$ cat config.mk
export PLATFORM = asap7
export DESIGN_NAME = clock_set_ctrl
export DESIGN_NICKNAME = d
export VERILOG_FILES = /design/src/rtl/clock_set_ctrl.sv
export SDC_FILE = /design/constraint.sdc
export NUM_CORES = 1
export LEC_CHECK = 0
export BUFFER_PORTS_ARGS = -buffer_cell BUFx2_ASAP7_75t_R
export CAP_MARGIN = 20
export CORE_ASPECT_RATIO = 0.6
export CORE_UTILIZATION = 30
export CORNER = BC
export DETAILED_ROUTE_END_ITERATION = 6
export PLACE_DENSITY = 0.47
export SLEW_MARGIN = 20
export SYNTH_ARGS = -nofsm -noshare
export SYNTH_HDL_FRONTEND = slang
export SYNTH_SLANG_ARGS = --single-unit
$ cat constraint.sdc
# times in ps, capacitances in fF
create_clock -name clk -period 222 [get_ports clk]
set_clock_uncertainty 10 [all_clocks]
set_input_delay 22.2 -clock clk [delete_from_list [all_inputs] [get_ports clk]]
set_output_delay 22.2 -clock clk [all_outputs]
set_load 3 [all_outputs]
$ cat src/rtl/clock_set_ctrl.sv
// Time-setting controller for a clock: freezes the counter, edits hour/min/sec
// fields with inc/dec buttons, then loads the edited time back with a one-cycle strobe.
module clock_set_ctrl #(
  parameter int BLINK_DIV = 49999999
) (
  input  logic       clk,
  input  logic       reset,
  input  logic       btn_mode,
  input  logic       btn_inc,
  input  logic       btn_dec,
  input  logic       btn_cancel,
  input  logic [5:0] cur_hour,
  input  logic [5:0] cur_min,
  input  logic [5:0] cur_sec,
  output logic       run_en,
  output logic       load,
  output logic [5:0] load_hour,
  output logic [5:0] load_min,
  output logic [5:0] load_sec,
  output logic [1:0] edit_field,
  output logic       blink
);

  localparam int CW = (BLINK_DIV < 1) ? 1 : $clog2(BLINK_DIV + 1);

  typedef enum logic [2:0] {RUN, SET_H, SET_M, SET_S, COMMIT} state_t;

  state_t        state, next_state;
  logic [5:0]    hour_q, min_q, sec_q;
  logic [CW-1:0] blink_cnt;
  logic          blink_q;
  logic          in_set, next_in_set, enter_set, accept_step;

  function automatic logic [5:0] wrap_step(input logic [5:0] v, input logic [5:0] max_v,
                                           input logic up);
    if (up) return (v == max_v) ? 6'd0 : v + 6'd1;
    else    return (v == 6'd0) ? max_v : v - 6'd1;
  endfunction

  always_ff @(posedge clk or posedge reset) begin
    if (reset) state <= RUN;
    else       state <= next_state;
  end

  // cancel beats mode beats inc/dec; COMMIT always falls back to RUN
  always_comb begin
    next_state = state;
    unique case (state)
      RUN:     if (btn_mode) next_state = SET_H;
      SET_H:   if (btn_cancel) next_state = RUN; else if (btn_mode) next_state = SET_M;
      SET_M:   if (btn_cancel) next_state = RUN; else if (btn_mode) next_state = SET_S;
      SET_S:   if (btn_cancel) next_state = RUN; else if (btn_mode) next_state = COMMIT;
      COMMIT:  next_state = RUN;
      default: next_state = RUN;
    endcase
  end

  assign in_set      = (state == SET_H) || (state == SET_M) || (state == SET_S);
  assign next_in_set = (next_state == SET_H) || (next_state == SET_M) || (next_state == SET_S);
  assign enter_set   = next_in_set && (next_state != state);
  assign accept_step = in_set && !btn_cancel && !btn_mode && (btn_inc ^ btn_dec);

  always_ff @(posedge clk or posedge reset) begin
    if (reset) begin
      hour_q <= 6'd0;
      min_q  <= 6'd0;
      sec_q  <= 6'd0;
    end else if (state == RUN && btn_mode) begin
      hour_q <= cur_hour;
      min_q  <= cur_min;
      sec_q  <= cur_sec;
    end else if (accept_step) begin
      unique case (state)
        SET_H:   hour_q <= wrap_step(hour_q, 6'd23, btn_inc);
        SET_M:   min_q  <= wrap_step(min_q, 6'd59, btn_inc);
        SET_S:   sec_q  <= wrap_step(sec_q, 6'd59, btn_inc);
        default: ;
      endcase
    end
  end

  // Any field change or field switch restarts the flash with the field visible
  always_ff @(posedge clk or posedge reset) begin
    if (reset) begin
      blink_cnt <= '0;
      blink_q   <= 1'b0;
    end else if (!next_in_set) begin
      blink_cnt <= '0;
      blink_q   <= 1'b0;
    end else if (enter_set || accept_step) begin
      blink_cnt <= '0;
      blink_q   <= 1'b1;
    end else if (blink_cnt == CW'(BLINK_DIV)) begin
      blink_cnt <= '0;
      blink_q   <= ~blink_q;
    end else begin
      blink_cnt <= blink_cnt + CW'(1);
    end
  end

  always_comb begin
    edit_field = 2'b00;
    unique case (state)
      SET_H:   edit_field = 2'b01;
      SET_M:   edit_field = 2'b10;
      SET_S:   edit_field = 2'b11;
      default: edit_field = 2'b00;
    endcase
  end

  assign run_en    = (state == RUN);
  assign load      = (state == COMMIT);
  assign blink     = blink_q & in_set;
  assign load_hour = hour_q;
  assign load_min  = min_q;
  assign load_sec  = sec_q;

endmodule

$ cat asap7_excerpts/config.mk
# From asap7/config.mk (excerpt)
# A value set with ?= is a default, which the design's own settings replace.
export DONT_USE_CELLS          = *x1p*_ASAP7* *xp*_ASAP7*
export DONT_USE_CELLS          += SDF* ICG*
export IO_PLACER_H             ?= M4
export IO_PLACER_V             ?= M5
export MIN_ROUTING_LAYER       ?= M2
export MIN_CLK_ROUTING_LAYER   ?= M4
export MAX_ROUTING_LAYER       ?= M7
$ cat asap7_excerpts/tech.lef
# From asap7/lef/asap7_tech_1x_201209.lef (excerpt)
LAYER M1
  TYPE ROUTING ;
  DIRECTION VERTICAL ;
  PITCH 0.036 ;
  WIDTH 0.018 ;
END M1
LAYER M2
  TYPE ROUTING ;
  DIRECTION HORIZONTAL ;
  WIDTH 0.018 ;
  PITCH 0.045 0.036 ;
END M2
LAYER M3
  TYPE ROUTING ;
  DIRECTION VERTICAL ;
  PITCH 0.036 ;
  WIDTH 0.018 ;
END M3
LAYER M4
  TYPE ROUTING ;
  DIRECTION HORIZONTAL ;
  PITCH 0.048 ;
  WIDTH 0.024 ;
END M4
LAYER M5
  TYPE ROUTING ;
  DIRECTION VERTICAL ;
  PITCH 0.048 ;
  WIDTH 0.024 ;
END M5
LAYER M6
  TYPE ROUTING ;
  DIRECTION HORIZONTAL ;
  PITCH 0.064 ;
  WIDTH 0.032 ;
END M6
LAYER M7
  TYPE ROUTING ;
  DIRECTION VERTICAL ;
  PITCH 0.064 ;
  WIDTH 0.032 ;
  TYPE ROUTING ;
  DIRECTION VERTICAL ;
END M7
# From asap7/lef/asap7sc7p5t_28_R_1x_220121a.lef (excerpt)
SITE asap7sc7p5t
  CLASS CORE ;
  SIZE 0.054 BY 0.270 ;
END asap7sc7p5t
$ cat asap7_excerpts/setRC.tcl
# From asap7/setRC.tcl (excerpt)
# kohm/um and fF/um, for estimates until the routed wires are extracted.
set_layer_rc -layer M2 -resistance 4.62311E-02 -capacitance 1.84542E-01
set_layer_rc -layer M3 -resistance 3.63251E-02 -capacitance 1.53955E-01
set_layer_rc -layer M4 -resistance 2.03083E-02 -capacitance 1.89434E-01
set_layer_rc -layer M5 -resistance 1.93005E-02 -capacitance 1.71593E-01
set_layer_rc -layer M6 -resistance 1.18619E-02 -capacitance 1.76146E-01
set_layer_rc -layer M7 -resistance 1.25311E-02 -capacitance 1.47030E-01
set_wire_rc -signal -resistance 3.23151E-02 -capacitance 1.73323E-01
set_wire_rc -clock -resistance 5.13971E-02 -capacitance 1.44549E-01
$ cat asap7_excerpts/cells.lib
/* Parts of the Liberty data used for synthesis and timing (excerpt, values as in the source).
   Cells: for some kinds of gate, the type with the most instances after synthesis of the first run.
   Some cells of the worst setup path after synthesis of the first run are included. Delay tables
   are given for some arcs of that path, cut to the rows and columns near its slews and loads. Units
   and nominal conditions, the same in each file, are given once. Other cells, attributes and tables
   are omitted. */
/* asap7/lib/NLDM/asap7sc7p5t_AO_RVT_FF_nldm_211120.lib.gz */
library (asap7sc7p5t_AO_RVT_FF_nldm_211120) {
  delay_model : table_lookup;
  capacitive_load_unit (1,ff);
  leakage_power_unit : "1pW";
  time_unit : "1ps";
  voltage_unit : "1V";
  input_threshold_pct_fall : 50;
  input_threshold_pct_rise : 50;
  nom_temperature : 0;
  nom_voltage : 0.77;
  output_threshold_pct_fall : 50;
  output_threshold_pct_rise : 50;
  slew_lower_threshold_pct_fall : 10;
  slew_lower_threshold_pct_rise : 10;
  slew_upper_threshold_pct_fall : 90;
  slew_upper_threshold_pct_rise : 90;
  operating_conditions (PVT_0P77V_0C) {
    process : 1;
    temperature : 0;
    voltage : 0.77;
  }
  cell (AO21x1_ASAP7_75t_R) {
    area : 0.08748;
    leakage_power () {
      value : 82.0151;
    }
    pin (Y) {
      direction : output;
      function : "(A1 * A2) + (B)";
    }
    pin (A1) {
      direction : input;
      capacitance : 0.620008;
    }
    pin (A2) {
      direction : input;
      capacitance : 0.634173;
    }
    pin (B) {
      direction : input;
      capacitance : 0.634463;
    }
  }
}
/* asap7/lib/NLDM/asap7sc7p5t_INVBUF_RVT_FF_nldm_220122.lib.gz */
library (asap7sc7p5t_INVBUF_RVT_FF_nldm_211120) {
  lu_table_template (delay_template_7x7_x1) {
    variable_1 : input_net_transition;
    variable_2 : total_output_net_capacitance;
  }
  cell (BUFx6f_ASAP7_75t_R) {
    area : 0.1458;
    pin (Y) {
      direction : output;
      function : "A";
      timing () {
        related_pin : "A";
        timing_sense : positive_unate;
        timing_type : combinational;
        cell_fall (delay_template_7x7_x1) {
          index_1 ("10, 20");
          index_2 ("5.76, 11.52");
          values ( \
            "14.9841, 17.745", \
            "18.0847, 20.795" \
          );
        }
      }
    }
    pin (A) {
      direction : input;
      capacitance : 1.33316;
    }
  }
  cell (INVx1_ASAP7_75t_R) {
    area : 0.04374;
    leakage_power () {
      value : 32.6162;
    }
    pin (Y) {
      direction : output;
      function : "!A";
    }
    pin (A) {
      direction : input;
      capacitance : 0.683716;
    }
  }
}
/* asap7/lib/NLDM/asap7sc7p5t_SIMPLE_RVT_FF_nldm_211120.lib.gz */
library (asap7sc7p5t_SIMPLE_RVT_FF_nldm_250407) {
  lu_table_template (delay_template_7x7) {
    variable_1 : input_net_transition;
    variable_2 : total_output_net_capacitance;
  }
  cell (AND2x4_ASAP7_75t_R) {
    area : 0.1458;
    pin (Y) {
      direction : output;
      function : "(A * B)";
      timing () {
        related_pin : "B";
        timing_sense : positive_unate;
        timing_type : combinational;
        cell_rise (delay_template_7x7) {
          index_1 ("5, 10");
          index_2 ("2.88, 5.76, 11.52");
          values ( \
            "14.0492, 16.5452, 20.8609", \
            "15.5063, 17.9984, 22.314" \
          );
        }
      }
    }
    pin (A) {
      direction : input;
      capacitance : 1.12829;
    }
    pin (B) {
      direction : input;
      capacitance : 1.0873;
    }
  }
  cell (AND3x1_ASAP7_75t_R) {
    area : 0.08748;
    cell_leakage_power : 64.4823;
    leakage_power () {
      value : 64.4823;
    }
    pin (Y) {
      direction : output;
      function : "(A * B * C)";
    }
    pin (A) {
      direction : input;
      capacitance : 0.653322;
    }
    pin (B) {
      direction : input;
      capacitance : 0.612447;
    }
    pin (C) {
      direction : input;
      capacitance : 0.645417;
    }
  }
  cell (OR3x1_ASAP7_75t_R) {
    area : 0.08748;
    cell_leakage_power : 72.8067;
    leakage_power () {
      value : 72.8067;
    }
    pin (Y) {
      direction : output;
      function : "(A) + (B) + (C)";
    }
    pin (A) {
      direction : input;
      capacitance : 0.653695;
    }
    pin (B) {
      direction : input;
      capacitance : 0.613187;
    }
    pin (C) {
      direction : input;
      capacitance : 0.646268;
    }
  }
  cell (OR4x1_ASAP7_75t_R) {
    area : 0.10206;
    pin (Y) {
      direction : output;
      function : "(A) + (B) + (C) + (D)";
      timing () {
        related_pin : "D";
        timing_sense : positive_unate;
        timing_type : combinational;
        cell_fall (delay_template_7x7) {
          index_1 ("5, 10");
          index_2 ("0.72, 1.44, 2.88, 5.76");
          values ( \
            "25.4774, 28.3551, 33.0621, 40.9857", \
            "26.2724, 29.148, 33.85, 41.7729" \
          );
        }
      }
    }
    pin (A) {
      direction : input;
      capacitance : 0.65693;
    }
    pin (B) {
      direction : input;
      capacitance : 0.613645;
    }
    pin (C) {
      direction : input;
      capacitance : 0.612334;
    }
    pin (D) {
      direction : input;
      capacitance : 0.630443;
    }
  }
}
/* asap7/lib/NLDM/asap7sc7p5t_SEQ_RVT_FF_nldm_220123.lib */
library (asap7sc7p5t_SEQ_RVT_FF_nldm_220123) {
  lu_table_template (delay_template_7x7) {
    variable_1 : input_net_transition;
    variable_2 : total_output_net_capacitance;
  }
  cell (DFFASRHQNx1_ASAP7_75t_R) {
    area : 0.37908;
    leakage_power () {
      value : 190.671;
    }
    pin (QN) {
      direction : output;
      function : "IQN";
      timing () {
        related_pin : "CLK";
        timing_sense : non_unate;
        timing_type : rising_edge;
        cell_fall (delay_template_7x7) {
          index_1 ("5, 10, 20");
          index_2 ("1.44, 2.88, 5.76, 11.52");
          values ( \
            "40.4407, 46.7566, 56.3899, 71.9257", \
            "41.9779, 48.2945, 57.9249, 73.4601", \
            "44.7739, 51.0991, 60.73, 76.2625" \
          );
        }
      }
    }
    pin (CLK) {
      direction : input;
      capacitance : 0.503152;
    }
    pin (D) {
      direction : input;
      capacitance : 0.623429;
    }
    pin (RESETN) {
      direction : input;
      capacitance : 0.802909;
    }
    pin (SETN) {
      direction : input;
      capacitance : 1.16446;
    }
    ff (IQN,IQNN) {
      clear : "!SETN";
      clocked_on : "CLK";
      next_state : "!D";
      preset : "!RESETN";
    }
  }
}
**Word-level counts from Yosys, hierarchy flattened**

Cells that the tools add are included.

- Bits in registers: 48
- Input bits: 24
- Output and inout bits: 23
- Logic and storage cells: 85

- $add $sub $neg: 7
- Equal/unequal tests: 13
- Multiplexer cells: 33
- Bitwise logic cells: 3
- Reduce and logical (&&, ||, !) cells: 23

Operators by type and width:

| kind | count |
|---|---|
| 6-bit 2-to-1 mux | 18 |
| 26-bit 2-to-1 mux | 3 |
| 26-bit by 1-bit adder with 26-bit output (second input constant) | 1 |
| 26-bit == test (second input constant) | 1 |
| 3-bit 2-to-1 mux | 7 |
| 6-bit by 1-bit adder with 6-bit output (second input constant) | 3 |
| 6-bit logical NOT | 3 |
| 6-bit by 1-bit subtractor with 6-bit output (second input constant) | 3 |
| 3-bit by 2-bit == test with 1-bit output (second input constant) | 4 |
| 6-bit == test (second input constant) | 2 |
| 3-bit one-hot mux with 4 select lines | 1 |
| 2-bit nonzero test | 4 |
| 3-bit by 1-bit == test with 1-bit output (second input constant) | 2 |
| 6-bit by 5-bit == test with 1-bit output (second input constant) | 1 |
| 2-bit one-hot mux with 3 select lines | 1 |
| 2-bit AND reduction | 3 |
| 1-bit logical AND | 5 |
| 1-bit logical OR | 5 |
| 3-bit == test (second input constant) | 1 |
| 3-bit logical NOT | 1 |
| 1-bit 2-to-1 mux | 3 |
| 3-bit by 1-bit inequality test with 1-bit output (second input constant) | 1 |
| 3-bit inequality test | 1 |
| 1-bit logical NOT | 2 |
| other kinds (3) | 3 |

**Logic depth before layout (Yosys ltp)**

Gate-level depths: netlist of the first run.

- Word-level depth: 10
- Mapped depth: 8
- Mapped depth without buffers: 5

**Worst setup path before layout of the first run**

Ideal clock, no wire load.

- Path kind: reg2reg
- From: register blink_cnt[0]
- To: register blink_cnt[15]
- Library setup time: 14.5 ps
- Arrival: 216.5 ps
- Required time: 197.5 ps
- Slack: -19.0 ps
- Stages on the path, launching flop included: 8
- Buffers on the path: 2
- Period minus slack after synthesis: 241.0 ps
- Cell sequence: DFFASRHQNx1 OR5x1 BUFx6f OR3x1 BUFx6f OR4x1 XOR2x2 AND2x4

- Longest elaborated chain between the ends: 4
- Elaborated cells on any way between the ends: 5
- Those cells by class: 1 x add/sub; 1 x eq/ne; 3 x mux

Ends and longest elaborated chain:

| element | line | text |
|---|---|---|
| from (decl) | 30 | `logic [CW-1:0] blink_cnt;` |
| from (signal assigned) | 97 | `blink_cnt <= blink_cnt + CW'(1);` |
| 26-bit by 1-bit adder with 26-bit output or 26-bit == test (tied branches) | 97, 93 |  |
| 26-bit 2-to-1 mux * | 93 | `end else if (blink_cnt == CW'(BLINK_DIV)) begin` |
| 26-bit 2-to-1 mux * | 90 | `end else if (enter_set \|\| accept_step) begin` |
| 26-bit 2-to-1 mux * | 87 | `end else if (!next_in_set) begin` |

Mark *: on every way between the ends. The rest lies on a longest branch, timed or not.
A chain may end at the register's enable or synchronous reset.

**Worst setup path in the final report of the first run**

- From: register blink_cnt[0]
- To: register blink_cnt[22]

The elaborated chain is that of the path after synthesis.

**The excerpt's cells in the synthesized netlist of the first run**

Cells by type:

| cell type | count | area (µm²) |
|---|---|---|
| DFFASRHQNx1 | 48 | 18.196 |
| INVx1 | 36 | 1.575 |
| AND3x1 | 30 | 2.624 |
| OR3x1 | 25 | 2.187 |
| AO21x1 | 20 | 1.750 |
| OR4x1 | 15 | 1.531 |
| AND2x4 | 7 | 1.021 |
| BUFx6f | 5 | 0.729 |
| other types (29) | 172 | 18.648 |
| all cells | 358 | 48.260 |

**Worst setup path after synthesis of the first run, arc by arc**

Ideal clock, no wire load.

- Path kind: reg2reg
- Clock arrival at the launching flip-flop: 0.0 ps

Arc by arc:

| cell type | timing arc | edges | input transition (ps) | fanout | load (fF) | arc delay (ps) |
|---|---|---|---|---|---|---|
| DFFASRHQNx1 | CLK->QN | rise->fall | 0.0 | 5 | 4.54 | 50.8 |
| OR5x1 | A->Y | fall->fall | 34.7 | 1 | 1.33 | 34.7 |
| BUFx6f | A->Y | fall->fall | 15.0 | 8 | 6.65 | 16.9 |
| OR3x1 | A->Y | fall->fall | 9.2 | 2 | 1.94 | 23.1 |
| BUFx6f | A->Y | fall->fall | 14.5 | 10 | 6.61 | 16.8 |
| OR4x1 | D->Y | fall->fall | 9.2 | 3 | 2.76 | 33.3 |
| XOR2x2 | B->Y | fall->rise | 20.4 | 1 | 1.09 | 27.8 |
| AND2x4 | B->Y | rise->rise | 8.2 | 1 | 0.62 | 13.0 |

- Arrival: 216.5 ps
- Required time: 197.5 ps
- Slack: -19.0 ps

==> results of run 1 <==
cell type report:
class / count / area share
well taps: 72 / 0.0345
clock buffers: 8 / 0.0137
flip-flops and latches: 48 / 0.299
repair buffers: 122 / 0.162
tie cells: 48 / 0.0345
inverters: 37 / 0.0268
multi-input cells: 246 / 0.429
metal layers:
layer  track usage  up-vias  part of all wire
M1               -     1507                 -
M2           0.169     2154              0.49
M3           0.109      162              0.42
M4          0.0142       37             0.058
M5          0.0135        0             0.035
M6               0        0                 0
M7               0        -                 0
registers in the layout, summed over array words and instances (netlist names):
name and cells:
blink_cnt 26, load_hour 6, load_min 6, load_sec 6, state 3, blink_q 1
Yosys cell counts, types with 11 or more instances:
cell type	count
DFFASRHQNx1_ASAP7_75t_R	48
OR3x1_ASAP7_75t_R	25
BUFx2_ASAP7_75t_R	19
AO21x1_ASAP7_75t_R	20
OAI21x1_ASAP7_75t_R	11
INVx1_ASAP7_75t_R	36
OR4x1_ASAP7_75t_R	15
OA21x2_ASAP7_75t_R	16
OA211x2_ASAP7_75t_R	12
OR2x2_ASAP7_75t_R	11
AND3x1_ASAP7_75t_R	30
NAND2x1_ASAP7_75t_R	18
stage by stage:
stage | setup TNS (ps) | hold WS [ps] | setup slack, ps | instance area [µm²]
finish | 0 | 2.08 | 2.33 | 60.8
global route | -3.56 | 0.338 | -2.43 | 60.8
CTS | -2.42 | 0.664 | -1.56 | 60.7
detailed placement | 0 | 27.4 | 0.634 | 57.8
global placement | 0 | 27.3 | 1.41 | 57.8
floorplan | -78.7 | 15.1 | -18.9 | 50.3
repair_timing:
action	4_1_cts	5_1_grt
setup buffers	1	2
hold buffers	26	0
cloned	0	0
gates resized for setup	0	0
pin swaps	3	0
endpoints found under the setup margin	3	14
endpoints found under the hold margin	27	0
worst max-delay path, cell delays in order (launching register included):
cell	delay [ps]
DFFASRHQNx1_ASAP7_75t_R	46
OR5x1_ASAP7_75t_R	39
OR3x1_ASAP7_75t_R	24
BUFx6f_ASAP7_75t_R	16
OR3x2_ASAP7_75t_R	31
BUFx6f_ASAP7_75t_R	16
NOR3x1_ASAP7_75t_R	9
OA21x2_ASAP7_75t_R	16
cell families after synthesis:
group	after synthesis	share of synthesized area
and+or+nand+nor	147	0.294
DFF	48	0.377
other	1	0.000906
AOI/OAI and AO/OA	80	0.184
xor gates and xnor gates	18	0.0601
buffers and inverters	63	0.0813
adders and majority gates	1	0.00272
power by group through the flow:
stage          sequential, mW  combinational, mW  clock, mW
2_1_floorplan           0.350              0.527          0
3_3_place_gp            0.391              0.620          0
3_5_place_dp            0.391              0.621          0
4_1_cts                 0.383              0.633      0.198
5_1_grt                 0.389              0.663      0.207
6_report                0.384              0.632      0.192
worst min-delay path by stage:
stage           startpoint      endpoint  cells past startpoint
6_report       cur_hour[1]  load_hour[1]                      4
3_5_place_dp    cur_min[3]   load_min[3]                      2
4_1_cts           btn_mode      state[2]                      3
3_3_place_gp    cur_min[3]   load_min[3]                      2
2_1_floorplan   cur_min[3]   load_min[3]                      1
5_1_grt         cur_sec[2]   load_sec[2]                      3
==> results_tabular.tex, run 1 <==
\begin{tabular}{lr}
\hline
Metric & Value \\
\hline
\multicolumn{2}{l}{\textbf{Global route}} \\
Congestion Overflow GR & 0 \\
Number of global-route vias before repair & 3601 \\
Global Route Usage Sum & 0.0623 \\
Pin count of the biggest net entering global routing & 27 \\
Global-route wire length before repair & 1760 µm \\
\multicolumn{2}{l}{\textbf{Layout}} \\
Number of nets in the layout & 532 \\
Register area & 18.2 µm² \\
Final-layout fill cell count & 831 \\
Commonest cells after routing, fill and taps aside & BUFx2\_ASAP7\_75t\_R (74), DFFASRHQNx1\_ASAP7\_75t\_R (48), TIEHIx1\_ASAP7\_75t\_R (48) \\
Footprint of the multi-input gates & 26.1 µm² \\
N\_diodes & 0 \\
Non-filler instance count after layout & 581 \\
Ratio of cells with drive above 1 in the final layout & 0.413 \\
Utilization after layout & 0.384 \\
Most common library cell in the layout ignoring fill and taps & BUFx2\_ASAP7\_75t\_R \\
Area delta synth->final & 26.0\% \\
\multicolumn{2}{l}{\textbf{Floorplanning}} \\
\# rows & 36 \\
Starting Density & 0.304 \\
Die boundary height & 11.8 µm \\
Width of the die & 18.4 µm \\
Core region area & 159 µm² \\
Die area & 217 µm² \\
Num ports & 47 \\
\multicolumn{2}{l}{\textbf{Timing}} \\
Relative slew slack & 0.748 \\
Timing-limited maximum frequency & 4550 MHz \\
Shortest period the worst path allows & 220 ps \\
Final setup violation count & 0 \\
Worst-Margin Slew & 80.6 ps \\
Slew Limit Fails & 0 \\
Setup repair after global routing missed its margin & true \\
Number of hold violations in the final report & 0 \\
Period utilization & 0.990 \\
\multicolumn{2}{l}{\textbf{Synthesis}} \\
Most used DFF post-synth & DFFASRHQNx1\_ASAP7\_75t\_R \\
Post-Synthesis Mean Instance Area & 0.135 µm² \\
Post-Syn Area & 48.3 µm² \\
Largest area contributor in the synthesized netlist & DFFASRHQNx1\_ASAP7\_75t\_R \\
Register bit count reported by yosys & 48 \\
Post-synth top area share & 0.377 \\
Number of synthesis warnings & 1 \\
Number of distinct library cell variants in the gate-level netlist after synthesis & 37 \\
Number of instances in the synthesized netlist & 358 \\
Cell types occupying the most area after synthesis & DFFASRHQNx1\_ASAP7\_75t\_R (38\%), AND3x1\_ASAP7\_75t\_R (5.4\%), OR3x1\_ASAP7\_75t\_R (4.5\%) \\
Sequential-to-total area share from yosys stat & 0.377 \\
Async set or reset register ratio after synthesis & 1.00 \\
\multicolumn{2}{l}{\textbf{Run}} \\
Reported max-cap violation count & 0 \\
\multicolumn{2}{l}{\textbf{Worst setup path}} \\
Element type at the critical path start & flop \\
Capture point of the worst path & blink\_cnt[22] \\
Worst Path Required & 244 ps \\
Classification of the worst setup path & reg -> reg \\
Critical path data arrival time & 242 ps \\
Endpoint of the worst register-to-register path & blink\_cnt[22] \\
Slack of the worst reg-to-reg path & 2 ps \\
Setup crit start & blink\_cnt[0] \\
Depth of the worst register-to-register path & 7 \\
Type of destination of the critical path & flop \\
R2R Path Start & blink\_cnt[0] \\
CP Max Fanout & 9 \\
\multicolumn{2}{l}{\textbf{Pwr}} \\
Proportion of power drawn by combinational gates & 0.523 \\
Clock Power Share & 0.159 \\
Relative contribution of sequential cells to total power & 0.318 \\
Design internal power & 711 µW \\
Post-layout total power & 1.21 mW \\
IR drop worst, VDD & 5.95 mV \\
Sw frac & 0.411 \\
Switching pwr & 497 µW \\
Static Leak & 33.9 nW \\
Total power divided by cell area & 19900 nW/µm² \\
\multicolumn{2}{l}{\textbf{Drt}} \\
Residual DRC count & 0 \\
Vias per cell & 6.64 \\
Number of DRC markers after the initial detailed-route iteration & 102 \\
Total number of vias & 3860 \\
Detailed-route wire length & 1090 µm \\
Pre-antenna DRT Iters & 3 \\
Post-detailed-route count of antenna-violating nets & 0 \\
Post-detailed-route wirelength per cell & 1.87 µm \\
Length of routed M3 wiring & 452 µm \\
M4 routed wirelength & 63 µm \\
DRT M2 WL & 532 µm \\
\multicolumn{2}{l}{\textbf{Clock network}} \\
Number of clock sinks seen by CTS & 48 \\
Clock tree from TritonCTS & built \\
Inserted Clock Buffers & 5 \\
Clock Tree Root & BUFx4\_ASAP7\_75t\_R \\
CTS clk-pin slew, worst paths & 21 ps \\
Number of H-tree branching levels & 2 \\
Number of buffers on the longest clock path & 2 \\
Worst skew pair latency & 44 ps \\
\multicolumn{2}{l}{\textbf{Outcome}} \\
Outcome & finished, final reports clean \\
\multicolumn{2}{l}{\textbf{Worst hold path}} \\
HP Class & in -> reg \\
\multicolumn{2}{l}{\textbf{Placed design}} \\
Total instance count after detailed placement & 544 \\
Number of buffers added on ports & 46 \\
Total half-perimeter wirelength after legalization and detailed placement & 829 µm \\
Placer's final routability congestion estimate & 0.565 \\
\hline
\end{tabular}
Power figures use the tool's default switching activity.
==> run 2: changes to the inputs <==
Settings changed: CTS_BUF_LIST set to BUFx4_ASAP7_75t_R BUFx8_ASAP7_75t_R, SETUP_SLACK_MARGIN set to 30.0.
==> run 2 against run 1 <==
  * Register-to-register slack improved by 3 ps
  * Cell area grew 6.9%
  * Wire length rose by 9.1%
  * Hold slack gained 0.080 ps
  * First-iteration DRC count decreased by 25%
  * Total power up 6.0%
  * Maximum frequency up 1.5%
  * Largest cell class unchanged
  * Largest power group unchanged
  * Highest routed layer unchanged
==> results_tabular.tex, run 2 (same netlist as run 1, synthesis figures left out) <==
\begin{tabular}{lr}
\hline
Metric & Value \\
\hline
\multicolumn{2}{l}{\textbf{Outcome}} \\
Outcome & finished, final reports clean \\
\multicolumn{2}{l}{\textbf{Timing}} \\
Worst-Margin Slew & 88.7 ps \\
Fin worst setup slack & 5.65 ps \\
Slew Limit Fails & 0 \\
Relative slew slack & 0.723 \\
Number of hold violations in the final report & 0 \\
Setup repair after global routing missed its margin & true \\
Shortest period the worst path allows & 216 ps \\
Timing-limited maximum frequency & 4620 MHz \\
Period utilization & 0.975 \\
Final setup violation count & 0 \\
\multicolumn{2}{l}{\textbf{Floorplanning}} \\
Starting Density & 0.304 \\
Width of the die & 18.4 µm \\
Core region area & 159 µm² \\
Num ports & 47 \\
Die area & 217 µm² \\
Die boundary height & 11.8 µm \\
\# rows & 36 \\
\multicolumn{2}{l}{\textbf{Drt}} \\
Number of DRC markers after the initial detailed-route iteration & 77 \\
M4 routed wirelength & 76 µm \\
Total number of vias & 4091 \\
Post-detailed-route wirelength per cell & 1.94 µm \\
Post-detailed-route count of antenna-violating nets & 0 \\
Vias per cell & 6.71 \\
DRT M2 WL & 620 µm \\
Pre-antenna DRT Iters & 3 \\
Residual DRC count & 0 \\
Detailed-route wire length & 1190 µm \\
Length of routed M3 wiring & 458 µm \\
\multicolumn{2}{l}{\textbf{Worst setup path}} \\
Slowest cell delay on critical path & 48 ps \\
Worst Path Buf+Inv & 2 \\
Type of destination of the critical path & flop \\
Largest delay contributor family on the critical path & compound AO/OA/AOI/OAI gates \\
Depth of the worst register-to-register path & 6 \\
Slack of the worst reg-to-reg path & 6 ps \\
Worst Path Required & 243 ps \\
CP Max Fanout & 5 \\
Classification of the worst setup path & reg -> reg \\
Critical path data arrival time & 237 ps \\
Cell Chain, Critical Path & BUFx6f, MAJx2, AO33x2, AOI211x1, BUFx2, AND3x2 \\
Element type at the critical path start & flop \\
Worst path slowest cell & DFFASRHQNx1\_ASAP7\_75t\_R \\
Logic depth of the worst path, buffers included & 6 \\
\multicolumn{2}{l}{\textbf{Clock network}} \\
Clock Tree Root & BUFx4\_ASAP7\_75t\_R \\
Worst skew pair latency & 44 ps \\
Number of buffers on the longest clock path & 2 \\
Inserted Clock Buffers & 5 \\
CTS clk-pin slew, worst paths & 21 ps \\
Clock tree from TritonCTS & built \\
Number of clock sinks seen by CTS & 48 \\
Number of H-tree branching levels & 2 \\
\multicolumn{2}{l}{\textbf{Placed design}} \\
Total half-perimeter wirelength after legalization and detailed placement & 855 µm \\
Total instance count after detailed placement & 540 \\
Post-Place Setup Slack & -2.22 ps \\
Placer's final routability congestion estimate & 0.572 \\
Number of buffers added on ports & 46 \\
\multicolumn{2}{l}{\textbf{Pwr}} \\
Static Leak & 38.7 nW \\
IR drop worst, VDD & 7.26 mV \\
Post-layout total power & 1.28 mW \\
Total power divided by cell area & 19700 nW/µm² \\
\multicolumn{2}{l}{\textbf{Layout}} \\
Most common library cell in the layout ignoring fill and taps & BUFx2\_ASAP7\_75t\_R \\
Area delta synth->final & 34.7\% \\
Final-layout fill cell count & 824 \\
N\_diodes & 0 \\
Utilization after layout & 0.410 \\
Non-filler instance count after layout & 610 \\
Number of nets in the layout & 561 \\
Top reg by flops & blink\_cnt \\
Ratio of cells with drive above 1 in the final layout & 0.465 \\
Commonest cells after routing, fill and taps aside & BUFx2\_ASAP7\_75t\_R (69), BUFx3\_ASAP7\_75t\_R (65), DFFASRHQNx1\_ASAP7\_75t\_R (48), TIEHIx1\_ASAP7\_75t\_R (48), INVx1\_ASAP7\_75t\_R (35) \\
Max FFs per register & 26 \\
\multicolumn{2}{l}{\textbf{Global route}} \\
Pin count of the biggest net entering global routing & 21 \\
Global Route Usage Sum & 0.0646 \\
Congestion Overflow GR & 0 \\
Number of global-route vias before repair & 3586 \\
Global-route wire length before repair & 1810 µm \\
\multicolumn{2}{l}{\textbf{Worst hold path}} \\
Hold Path Depth & 4 \\
HP Class & in -> reg \\
\multicolumn{2}{l}{\textbf{Run}} \\
Reported max-cap violation count & 0 \\
\hline
\end{tabular}
## run 2: changes by cell type in the layout (fill, tap and decap cells not counted), moves of 3 or more
cell	before	now
AND2x2_ASAP7_75t_R	7	4
AND2x4_ASAP7_75t_R	7	10
BUFx2_ASAP7_75t_R	74	69
BUFx3_ASAP7_75t_R	46	65
BUFx6f_ASAP7_75t_R	4	16
## run 2: report_power, final
group / internal (mW) / switching [mW]
registers: 0.306 / 0.0728
logic: 0.362 / 0.336
clock network: 0.0957 / 0.107
total: 0.764 / 0.516
## run 2: per-layer routing
layer  vias up  share of wire  track usage
M4          33          0.064       0.0158
M1        1567              -            -
M6           0              0            0
M5           0          0.025       0.0120
M7           -              0            0
M3         200           0.39        0.101
M2        2291           0.52        0.190
## run 2: cell type report
class | instances | area (µm²) | share of cell area
Tie cell | 48 | 2.10 | 0.0323
Multi-Input combinational cell | 247 | 27.0 | 0.415
Clock buffer | 8 | 0.889 | 0.0137
Sequential cell | 48 | 18.2 | 0.280
Inverter | 37 | 1.69 | 0.0260
Tap cell | 72 | 2.10 | 0.0323
Timing Repair Buffer | 150 | 13.0 | 0.201
## run 2: worst register-to-register path: cells and delay by family (launching register included)
| kind | cells | stage delay (ps) |
|---|---|---|
| buffers and inverters | 2 | 45 |
| flip-flops | 1 | 48 |
| adder cells (fa/ha/maj) | 1 | 21 |
| AND/OR/NAND/NOR | 1 | 22 |
| AO/OA/AOI/OAI | 2 | 56 |
## run 2: final timing paths
path	from	endpoint
hold / removal	cur_hour[1]	load_hour[1]
setup reg to reg	state[1]	blink_cnt[19]
max in group asynchronous	reset	blink_q
setup / recovery	state[1]	blink_cnt[19]
hold reg to reg	blink_cnt[23]	blink_cnt[23]
min in group asynchronous	reset	blink_cnt[5]
## run 2: through the flow
step | area (µm²) | TNS [ps] | hold slack, ps
floorplan | 50.8 | -80.4 | 15.1
global placement | 57.7 | -0.0289 | 27.3
detailed placement | 57.7 | -4.36 | 27.7
CTS | 63.5 | 0 | 1.30
global route | 65.0 | -10.7 | 0.143
finish | 65.0 | 0 | 2.16
## run 2: what timing repair did
item,in CTS,in global routing
setup endpoints to repair,48,50
setup buffers,21,11
pin swaps,33,16
hold buffers,26,0
cloned,3,1
gates resized for setup,22,11
hold endpoints to repair,28,0
==> run 3: changes to the inputs <==
Settings changed: CORE_MARGIN set to 1, PLACE_DENSITY 0.47 to 0.46.
Clock period 222 ps to 280 ps, I/O delays scaled along.
==> run 3 against run 2 <==
  * Utilization shrank 5.1 points
  * Clock power shrank 29%
  * Worst setup slack gained 33 ps
  * Maximum frequency shrank 10%
  * Sequential cell count is the same
  * First-iteration DRC count shrank 1.3%
  * Hold slack lost 0.19 ps
  * Sequential share of layout area grew 4.0 points
  * Non-clock buffer count shrank 71
  * Register-to-register slack gained 33 ps
  * Critical path depth shrank 1
  * Critical path type unchanged
  * Critical endpoint is now blink_cnt[15]
  * Largest power group unchanged
==> results_tabular.tex, run 3 (same netlist as run 1, synthesis figures left out) <==
\begin{tabular}{lr}
\hline
Metric & Value \\
\hline
\multicolumn{2}{l}{\textbf{Outcome}} \\
Outcome & finished, final reports clean \\
\multicolumn{2}{l}{\textbf{Global route}} \\
Congestion Overflow GR & 0 \\
Global Route Usage Sum & 0.0609 \\
Pin count of the biggest net entering global routing & 32 \\
Number of global-route vias before repair & 3342 \\
Global-route wire length before repair & 1720 µm \\
\multicolumn{2}{l}{\textbf{Timing}} \\
Final setup violation count & 0 \\
Relative slew slack & 0.632 \\
Post-route setup TNS & 0 ps \\
Worst-Margin Slew & 118 ps \\
Slew Limit Fails & 0 \\
Number of hold violations in the final report & 0 \\
Timing-limited maximum frequency & 4150 MHz \\
Shortest period the worst path allows & 241 ps \\
Period utilization & 0.860 \\
Setup repair after global routing missed its margin & false \\
\multicolumn{2}{l}{\textbf{Clock network}} \\
CTS clk-pin slew, worst paths & 21 ps \\
Post-cts repair resize count & 0 \\
Hold buffer count at CTS & 21 \\
Clock tree from TritonCTS & built \\
Inserted Clock Buffers & 5 \\
Buffer count from post-CTS setup fixing & 0 \\
Number of H-tree branching levels & 2 \\
Number of clock sinks seen by CTS & 48 \\
Clock Tree Root & BUFx4\_ASAP7\_75t\_R \\
Number of buffers on the longest clock path & 2 \\
Worst skew pair latency & 44 ps \\
\multicolumn{2}{l}{\textbf{Layout}} \\
N\_diodes & 0 \\
Ratio of cells with drive above 1 in the final layout & 0.356 \\
Commonest cells after routing, fill and taps aside & BUFx2\_ASAP7\_75t\_R (67), DFFASRHQNx1\_ASAP7\_75t\_R (48), TIEHIx1\_ASAP7\_75t\_R (48) \\
Final standard cell area without fillers & 56.9 µm² \\
Top reg by flops & blink\_cnt \\
Max FFs per register & 26 \\
Area delta synth->final & 17.9\% \\
Number of nets in the layout & 489 \\
Most common library cell in the layout ignoring fill and taps & BUFx2\_ASAP7\_75t\_R \\
\multicolumn{2}{l}{\textbf{Floorplanning}} \\
\# rows & 36 \\
Width of the die & 18.4 µm \\
Starting Density & 0.304 \\
Num ports & 47 \\
Die boundary height & 11.8 µm \\
Core region area & 159 µm² \\
Die area & 217 µm² \\
\multicolumn{2}{l}{\textbf{Run}} \\
Reported max-cap violation count & 0 \\
\multicolumn{2}{l}{\textbf{Pwr}} \\
Sw frac & 0.423 \\
Total power divided by cell area & 16000 nW/µm² \\
Static Leak & 28.8 nW \\
Proportion of power drawn by combinational gates & 0.477 \\
Switching pwr & 386 µW \\
Design internal power & 526 µW \\
Clock Power Share & 0.159 \\
IR drop worst, VDD & 6.63 mV \\
Relative contribution of sequential cells to total power & 0.364 \\
\multicolumn{2}{l}{\textbf{Worst setup path}} \\
Worst Path Buf+Inv & 0 \\
Worst path slowest cell & DFFASRHQNx1\_ASAP7\_75t\_R \\
Largest delay contributor family on the critical path & simple AND/OR/NAND/NOR gates \\
Slack of the worst reg-to-reg path & 39 ps \\
Classification of the worst setup path & reg -> reg \\
Type of destination of the critical path & flop \\
Endpoint of the worst register-to-register path & blink\_cnt[15] \\
Critical path data arrival time & 261 ps \\
Cell Chain, Critical Path & OR5x1, OR3x1, OR4x1, XOR2x2, AND2x4 \\
Slowest cell delay on critical path & 52 ps \\
Depth of the worst register-to-register path & 5 \\
Element type at the critical path start & flop \\
Worst Path Required & 301 ps \\
CP Max Fanout & 11 \\
R2R Path Start & blink\_cnt[2] \\
\multicolumn{2}{l}{\textbf{Drt}} \\
Total number of vias & 3739 \\
Residual DRC count & 0 \\
Post-detailed-route count of antenna-violating nets & 0 \\
Detailed-route wire length & 1070 µm \\
Post-detailed-route wirelength per cell & 1.98 µm \\
Pre-antenna DRT Iters & 4 \\
Vias per cell & 6.95 \\
Number of DRC markers after the initial detailed-route iteration & 76 \\
\multicolumn{2}{l}{\textbf{Worst hold path}} \\
Sink of the worst hold path & load\_hour[3] \\
HP Class & in -> reg \\
Hold path start & cur\_hour[3] \\
Hold Path Depth & 3 \\
\multicolumn{2}{l}{\textbf{Placed design}} \\
Placer's final routability congestion estimate & 0.551 \\
Placed Instance Area & 54.6 µm² \\
Total half-perimeter wirelength after legalization and detailed placement & 800 µm \\
Number of buffers added on ports & 46 \\
\hline
\end{tabular}
[run 3: area by class of cell]
type	count	area, µm²
Timing Repair Buffer	79	5.99
Tap cell	72	2.10
Clock inverter	2	0.117
Sequential cell	48	18.2
Fill cell	810	102
Multi-Input combinational cell	246	26.1
Tie cell	48	2.10
Clock buffer	6	0.685
Inverter	37	1.63
[run 3: stage by stage]
stage | std cells | utilization | setup slack (ps) | hold slack, ps | power [mW]
2_1_floorplan | 405 | - | 39.0 | 20.9 | 0.695
6_report | 538 | 0.359 | 39.1 | 1.97 | 0.912
5_1_grt | 538 | 0.359 | 32.2 | 0.822 | 0.954
4_1_cts | 538 | 0.359 | 39.0 | 0.152 | 0.920
3_5_place_dp | 509 | 0.344 | 40.5 | 33.5 | 0.766
3_3_place_gp | 509 | 0.344 | 43.0 | 33.2 | 0.768
[run 3: routing by layer]
metal  wire (µm)  GRT usage  up-vias  share of wire
M4            78     0.0192       32          0.073
M2           536      0.173     2099           0.50
M1             -          -     1421              -
M5            21     0.0100        0          0.020
M6             0          0        0              0
M7             0          0        -              0
M3           427     0.0974      187           0.40
[run 3: worst max path at each step]
stage	from	end	slack [ps]	cells after the start
after floorplan	blink_cnt[0]	blink_cnt[15]	39	7
after global placement	blink_cnt[1]	blink_cnt[21]	43	5
after detailed placement	blink_cnt[1]	blink_cnt[21]	40	5
after CTS	blink_cnt[1]	blink_cnt[21]	39	5
after global routing	state[1]	load_sec[0]	32	5
final	blink_cnt[2]	blink_cnt[15]	39	5
[run 3: power by group through the flow]
stage | clock [mW] | sequential, mW | combinational [mW]
finish | 0.145 | 0.332 | 0.435
global route | 0.159 | 0.338 | 0.457
CTS | 0.153 | 0.331 | 0.437
detailed placement | 0 | 0.337 | 0.429
global placement | 0 | 0.338 | 0.430
floorplan | 0 | 0.277 | 0.418
[run 3: worst min-delay path, delay by kind of cell]
kind                   cells  cell delay, ps
AOI/OAI and AO/OA          2              31
buffers and inverters      1              11
